## config.mk

```make
export PLATFORM = asap7
export DESIGN_NAME = uart_tx_drain
export DESIGN_NICKNAME = d
export VERILOG_FILES = /design/src/rtl/uart_pkg.sv /design/src/rtl/uart_baud_cnt.sv /design/src/rtl/uart_tx_drain.sv
export SDC_FILE = /design/constraint.sdc
export NUM_CORES = 1
export LEC_CHECK = 0
export BUFFER_PORTS_ARGS = -buffer_cell BUFx2_ASAP7_75t_R
export CORE_AREA = 3 3 8.1 10.8
export CORNER = WC
export CTS_BUF_LIST = BUFx2_ASAP7_75t_R
export DETAILED_ROUTE_END_ITERATION = 6
export DIE_AREA = 0 0 11.1 13.8
export GPL_TIMING_DRIVEN = 0
export PLACE_DENSITY = 0.66
export SLEW_MARGIN = 20
export SYNTH_ARGS = -nofsm -noshare
export SYNTH_HDL_FRONTEND = slang
export SYNTH_HIERARCHICAL = 1
export SYNTH_MINIMUM_KEEP_SIZE = 0
export SYNTH_SLANG_ARGS = --single-unit
export TNS_END_PERCENT = 1
```

## constraint.sdc

```tcl
# times in ps, capacitances in fF
create_clock -name clk -period 1400 [get_ports clk]
set_input_delay 280 -clock clk [delete_from_list [all_inputs] [get_ports clk]]
set_output_delay 280 -clock clk [all_outputs]
set_load 1 [all_outputs]
```

## src/rtl/uart_pkg.sv

```systemverilog
// uart_pkg: shared state encoding and framing constants for the UART TX drain
package uart_pkg;
  typedef enum logic [2:0] {IDLE, POP, LATCH, START, DATA, STOP} uart_tx_state_t;
  localparam int UART_DATA_W = 8;
  localparam int UART_STOP_BITS = 1;
endpackage

```

## src/rtl/uart_baud_cnt.sv

```systemverilog
// uart_baud_cnt: bit-period counter, tick marks the last cycle of each bit
module uart_baud_cnt #(
  parameter int CLKS_PER_BIT = 16
) (
  input  logic clk,
  input  logic rst_n,
  input  logic clear,
  input  logic en,
  output logic tick
);
  localparam int W = $clog2(CLKS_PER_BIT);
  logic [W-1:0] cnt_q, cnt_d;
  assign tick = en && (cnt_q == W'(CLKS_PER_BIT - 1));
  // next count: restart on state entry or bit boundary, otherwise advance while enabled
  always_comb cnt_d = (clear || tick) ? '0 : en ? cnt_q + W'(1) : cnt_q;
  // counter register
  always_ff @(posedge clk or negedge rst_n)
    if (!rst_n) cnt_q <= '0;
    else cnt_q <= cnt_d;
endmodule

```

## src/rtl/uart_tx_drain.sv

```systemverilog
// uart_tx_drain: pops one byte per frame from a FIFO and sends it as 8N1 UART
module uart_tx_drain
  import uart_pkg::*;
#(
  parameter int CLKS_PER_BIT = 16,
  parameter int DATA_W = UART_DATA_W
) (
  input  logic              clk,
  input  logic              rst_n,
  input  logic              fifo_empty,
  input  logic [DATA_W-1:0] fifo_data,
  output logic              fifo_read_en,
  output logic              tx,
  output logic              busy
);
  uart_tx_state_t state_q, state_d;
  logic [DATA_W-1:0] shreg_q, shreg_d;
  logic [2:0] bit_q, bit_d;
  logic tx_q, tx_d;
  logic tick, baud_en, baud_clear;
  assign baud_en = (state_q == START) || (state_q == DATA) || (state_q == STOP);
  assign baud_clear = state_d != state_q;
  assign fifo_read_en = state_q == POP;
  assign busy = state_q != IDLE;
  assign tx = tx_q;
  uart_baud_cnt #(.CLKS_PER_BIT(CLKS_PER_BIT)) u_baud (
    .clk  (clk),
    .rst_n(rst_n),
    .clear(baud_clear),
    .en   (baud_en),
    .tick (tick)
  );
  // frame sequencing; tx is derived from the next state so it changes with the state
  always_comb begin
    state_d = state_q;
    shreg_d = shreg_q;
    bit_d = bit_q;
    unique case (state_q)
      IDLE:  state_d = fifo_empty ? IDLE : POP;
      POP:   state_d = LATCH;
      LATCH: begin
        shreg_d = fifo_data;
        state_d = START;
      end
      START: if (tick) begin
        state_d = DATA;
        bit_d = '0;
      end
      DATA:  if (tick) begin
        shreg_d = shreg_q >> 1;
        bit_d = bit_q + 3'd1;
        state_d = (bit_q == 3'(DATA_W - 1)) ? STOP : DATA;
      end
      STOP:  state_d = tick ? IDLE : STOP;
      default: state_d = IDLE;
    endcase
    tx_d = (state_d == START) ? 1'b0 : (state_d == DATA) ? shreg_d[0] : 1'b1;
  end
  // state, shift register, bit counter and line register
  always_ff @(posedge clk or negedge rst_n)
    if (!rst_n) begin
      state_q <= IDLE;
      shreg_q <= '0;
      bit_q <= '0;
      tx_q <= 1'b1;
    end else begin
      state_q <= state_d;
      shreg_q <= shreg_d;
      bit_q <= bit_d;
      tx_q <= tx_d;
    end
endmodule

```

==> metrics.txt, run 1 <==
Final Hold Fails 0; grt ovf 0; status completed; wire length on M2 around 110 µm; startpoint types flop; Synth area leaders DFFASRHQNx1 43%, AO221x1 6.1%, NOR2x1 5.2%; global-route wire length before repair 490 µm; hold worst-path end u_baud/cnt_q[2]$_DFFE_PN0P_; IO Pins 14; max cap viols 0; vias in the first global route around 1,100; H-tree levels 1; Vias/cell 5.26; n_diodes 0; final setup vio count 0; DRC viols 0; Overall Global Routing Usage 0.0244; setup TNS 0 ps; Crit path required time about 1400 ps; Leak between 200 and 250 nW; Yosys top cell area share 0.430; clock transition at the registers of the reported paths roughly 50 ps; row count 28; fin crit period roughly 730 ps; flops & latches, synth 19; Clock Tree Buf Depth 2; M3 wire length approximately 150 µm; die width about 11 µm; Fin Clk Skew ~6.3 ps; Initial Util 0.437; crit path from state_q[1]$_DFF_PN0_; Detailed Route Iter0 Violations 18; Gates resized, CTS repair 0; Layout Nets roughly 160; worst hold start u_baud/cnt_q[2]$_DFFE_PN0P_; worst hold stages 1; CTS tree done; worst r2r dst u_baud/cnt_q[3]$_DFFE_PN0P_; Layout area overhead 21.6%; share of layout cells above drive strength 1 0.293; RSZ-0062 raised after global routing no; DP HPWL roughly 240 µm; Ys Warns 33; sequential fraction of the synthesis area 0.430; hold crit path type flop to flop; postcts setup bufs 0; Post-Syn Area per Cell 0.144 µm²; Vias roughly 1,100; chip height 13.8 µm; arrival time worst endpoint around 780 ps; Tot Pwr about 60 µW; area of the core approximately 38 µm²; gp weighted congestion 0.510; clk sink count 19; Routed M4 length 25 µm; Unique masters post-synth 29; cts hold-fix bufs 0; slew of the pin with the lowest slew margin 131 ps; crit-path max FO 9; Tcrit/Tclk final 0.525; setup slack, reg-to-reg ~670 ps; Port Buffers 13; PwrDens 2960 nW/µm²; number of CTS-inserted buffers 3; reg-to-reg startpoint state_q[1]$_DFF_PN0_; Critical Setup Path Class flop to flop; DRT Pass-1 Iters 3; Worst setup EP type flop; Slew Limit Fails 0; largest net degree at the start of global routing 20; cell taking the most area after synthesis DFFASRHQNx1; worst skew pair latency around 67 ps; Max IR drop VDD 0.000825 V; Detailed Route WL a little under 300 µm; Syn Std Cell Area 16.8 µm²; fmax between 1000 and 1500 MHz; Post-Syn Instances ~120; worst r2r path cells 14; WL/cell around 1.4 µm; Final ANT Viol Nets 0; Root Buffer BUFx2; Slew headroom 0.591; die area about 150 µm²
==> flip-flops by register name, summed over array words and instances (netlist names) <==
register and flops:
bit_q 3, shreg_q 8, state_q 3, tx 1, u_baud/cnt_q 4
==> worst max-delay path: stages, from the launching register on <==
cell         delay (ps)
DFFASRHQNx1         113
BUFx12f              41
INVx4                15
AND2x2               45
AO21x1               62
INVx2                25
OR5x1                81
INVx1                46
INVx1                39
AO32x1               49
AO221x1              52
BUFx6f               30
OA22x2               40
INVx1                23
AND3x2               43
==> routing by layer <==
layer	vias to the layer above	GRT usage	part of all wire
M7	-	0	0
M6	0	0	0
M5	0	0.0131	0.054
M4	9	0.0128	0.084
M3	35	0.0486	0.49
M2	598	0.0447	0.37
M1	441	-	-
==> kinds of logic (layout without fill, tap and decap cells) <==
| kind of cell | Yosys count | in the layout | share of synthesized area |
|---|---|---|---|
| compound gates | 26 | 26 | 0.197 |
| xor+xnor | 1 | 1 | 0.00957 |
| buf+inv | 25 | 42 | 0.111 |
| flops | 19 | 19 | 0.430 |
| other cells | 2 | 19 | 0.00522 |
| simple gates | 43 | 43 | 0.247 |
==> Yosys cell counts <==
cell type,count
DFFASRHQNx1,19
INVx1,15
NOR2x1,10
AO21x1,7
AO221x1,7
NAND2x1,6
AND2x2,5
AND3x1,5
OR3x1,5
AOI21x1,4
BUFx6f,4
OR2x2,3
AND3x2,2
AO31x2,2
AO32x1,2
INVx2,2
INVx4,2
NOR3x1,2
OAI21x1,2
OR4x1,2
TIEHIx1,2
AND3x4,1
AND4x2,1
BUFx12f,1
BUFx2,1
OA211x2,1
OA22x2,1
OR5x1,1
XNOR2x2,1
==> per-stage QoR <==
stage	util	cells	instance area (µm²)	setup WS, ps	hold slack (ps)
6_report	0.531	206	20.4	666	90.4
4_1_cts	0.531	206	20.4	664	90.9
5_1_grt	0.531	206	20.4	641	97.5
3_5_place_dp	0.523	202	20.1	674	91.9
2_1_floorplan	-	133	17.5	721	87.3
3_3_place_gp	0.523	202	20.1	683	90.0
==> power by group <==
part	internal, mW	total [mW]	switching (mW)
Sequential	0.0180	0.0218	0.00380
Clock	0.00226	0.00595	0.00368
Combinational	0.0174	0.0326	0.0150
Total	0.0376	0.0604	0.0225
==> worst max-delay path by stage <==
stage	end	slack (ps)	depth (start not counted)
6_report	u_baud/cnt_q[3]$_DFFE_PN0P_	666	14
5_1_grt	u_baud/cnt_q[1]$_DFFE_PN0P_	641	14
4_1_cts	u_baud/cnt_q[3]$_DFFE_PN0P_	664	14
3_5_place_dp	u_baud/cnt_q[3]$_DFFE_PN0P_	674	14
3_3_place_gp	u_baud/cnt_q[3]$_DFFE_PN0P_	683	14
2_1_floorplan	u_baud/cnt_q[3]$_DFFE_PN0P_	721	14
==> cell type report <==
cell class                 instances  area, µm²
buffer                             6      0.919
sequential                        19       7.20
inverter                          19      0.948
multi-input combinational         70       7.60
clock buffer                       4      0.292
tie                               19      0.831
tap                               56       1.63
timing repair buffer              13      0.948
fill                             219       18.0
==> cell usage in the layout (no fill, tap or decap), drive strengths merged <==
cell	synthesis	routed
AO31	2	2
AND3	8	8
AOI21	4	4
AO21	7	7
OA22	1	1
OA211	1	1
OR4	2	2
AND2	5	5
OR2	3	3
DFFASRHQN	19	19
AND4	1	1
AO221	7	7
BUF	6	23
INV	19	19
OR3	5	5
TIEHI	2	19
NOR3	2	2
NOR2	10	10
OAI21	2	2
OR5	1	1
XNOR2	1	1
NAND2	6	6
AO32	2	2
Power figures use the tool's default switching activity.
==> inputs of run 2 (changes only) <==
==> constraint.sdc (replaced) <==
# times in ps, capacitances in fF
create_clock -name clk -period 750 [get_ports clk]
set_input_delay 150 -clock clk [delete_from_list [all_inputs] [get_ports clk]]
set_output_delay 150 -clock clk [all_outputs]
set_load 1 [all_outputs]
==> run 2 against run 1 <==
  * Count of clock-buffer cells in the layout unchanged
  * Largest cell class unchanged
  * Critical endpoint unchanged
  * Fmax up 1.8%
  * Clock skew up 0.099 ps
  * Critical path type unchanged
  * Power up 87%
  * Global-route usage unchanged
  * Highest routed layer unchanged
  * Largest power group unchanged
==> metrics.txt, run 2 (synthesis results as in run 1) <==
crit path from state_q[1]$_DFF_PN0_; crit-path max FO 9 (unchanged); final core area utilization 0.531 (about the same); Vias 1,085 (+0.18%); Clock Tree Buf Depth 2 (unchanged); Layout Nets 162 (unchanged); worst r2r path cells 14 (unchanged); reg-to-reg startpoint state_q[1]$_DFF_PN0_; die area 153 µm² (unchanged); Vias/cell 5.27 (+0.18%); Layout area overhead 21.7% (about the same); Worst setup EP type flop; Initial Util 0.437 (unchanged); Critical Setup Path Class flop to flop; largest net degree at the start of global routing 20 (unchanged); DP HPWL 241 µm (unchanged); CTS tree done; setup TNS 0 ps (unchanged); Post-Place Cell Area 20.1 µm² (unchanged); share of layout cells above drive strength 1 0.300 (+0.00667); Tcrit/Tclk final 0.961 (+0.437); Port Buffers 13 (unchanged); grt ovf 0 (unchanged); worst skew pair latency 67 ps (about the same); vias in the first global route 1,076 (unchanged); clk sink count 19 (unchanged); die width 11.1 µm (unchanged); DRC viols 0 (unchanged); Detailed Route WL 299 µm (+0.34%); setup slack, reg-to-reg 29 ps (-637 ps); number of CTS-inserted buffers 3 (unchanged); fmax 1390 MHz (+1.8%); Root Buffer BUFx2; arrival time worst endpoint 761 ps (-14 ps); Slew headroom 0.592 (+0.000967); Regs by FF count shreg_q x8, u_baud/cnt_q x4; design area 20.4 µm² (about the same); IO Pins 14 (unchanged); row count 28 (unchanged); WL/cell 1.45 µm (+0.34%); status completed; hold crit path type input port to async pin; max FFs per register 8 (unchanged); PwrDens 5530 nW/µm² (+86%); Detailed Route Iter0 Violations 22 (+4); Final Hold Fails 0 (unchanged); global-route wire length before repair 490 µm (unchanged); hold slack 89.0 ps (-1.44 ps); Fillers 220 (+0.46%); Crit path required time 790 ps (-651 ps); worst r2r dst u_baud/cnt_q[3]$_DFFE_PN0P_; Leak 217 nW (+0.17%); most flop-heavy register shreg_q; Final ANT Viol Nets 0 (unchanged); Max IR drop VDD 0.00157 V (+90%); DRT Pass-1 Iters 3 (unchanged); Fin Clk Skew 6.37 ps (+0.0987 ps); Overall Global Routing Usage 0.0244 (unchanged); max cap viols 0 (unchanged); Register Area 7.20 µm² (unchanged); n_diodes 0 (unchanged); fin crit period 721 ps (-13.3 ps); Slew Limit Fails 0 (unchanged); slew of the pin with the lowest slew margin 130 ps (-0.309 ps); final setup vio count 0 (unchanged); area of the core 38.4 µm² (unchanged); Multi-input gate area 7.61 µm² (+0.19%); chip height 13.8 µm (unchanged); RSZ-0062 raised after global routing no; startpoint types flop; clock transition at the registers of the reported paths 49 ps (about the same); cts hold-fix bufs 0 (unchanged); H-tree levels 1 (unchanged); gp weighted congestion 0.510 (unchanged); most frequent cells in the layout 19 x DFFASRHQNx1, 19 x TIEHIx1, 18 x BUFx2, 15 x INVx1, 10 x NOR2x1
==> run 2: power by group <==
| part | internal, mW | switching, mW |
|---|---|---|
| Sequential | 0.0336 | 0.00711 |
| Combinational | 0.0327 | 0.0280 |
| Clock | 0.00423 | 0.00677 |
| Total | 0.0705 | 0.0419 |
==> run 2: worst max path at each step <==
stage,end,slack (ps),depth (start not counted)
6_report,u_baud/cnt_q[3]$_DFFE_PN0P_,29,14
5_1_grt,u_baud/cnt_q[1]$_DFFE_PN0P_,8,14
4_1_cts,u_baud/cnt_q[3]$_DFFE_PN0P_,14,14
3_5_place_dp,u_baud/cnt_q[3]$_DFFE_PN0P_,24,14
3_3_place_gp,u_baud/cnt_q[3]$_DFFE_PN0P_,33,14
2_1_floorplan,u_baud/cnt_q[3]$_DFFE_PN0P_,71,14
==> run 2: metrics by stage <==
stage | setup slack (ps) | total power [mW] | instances
after floorplan | 71.1 | 0.0941 | 133
after global placement | 32.6 | 0.101 | 202
after detailed placement | 24.4 | 0.102 | 202
after CTS | 13.9 | 0.113 | 206
after global routing | 7.66 | 0.118 | 206
final | 28.9 | 0.113 | 206
==> run 2: area by class of cell <==
| cell class | count | share of cell area |
|---|---|---|
| flip-flops and latches | 19 | 0.353 |
| inverters | 19 | 0.0465 |
| repair buffers | 13 | 0.0465 |
| well taps | 56 | 0.0801 |
| tie cells | 19 | 0.0408 |
| multi-input cells | 70 | 0.373 |
| clock buffers | 4 | 0.0143 |
| plain buffers | 6 | 0.0451 |
==> run 2: per-layer routing <==
| layer | wire, µm | GRT usage |
|---|---|---|
| M4 | 25 | 0.0128 |
| M3 | 148 | 0.0486 |
| M7 | 0 | 0 |
| M5 | 14 | 0.0131 |
| M2 | 110 | 0.0447 |
| M6 | 0 | 0 |
==> run 2: timing repair <==
item | CTS | global route
endpoints found under the hold margin | 0 | 0
setup buffers | 0 | 0
resized for setup | 0 | 1
endpoints found under the setup margin | 0 | 2
==> run 2: critical path, stage by stage, from the launching register on <==
cell and delay (ps):
DFFASRHQNx1 113, BUFx12f 41, INVx4 15, AND2x2 45, AO21x2 53, INVx2 20, OR5x1 80, INVx1 47
INVx1 40, AO32x1 49, AO221x1 52, BUFx6f 30, OA22x2 40, INVx1 23, AND3x2 43
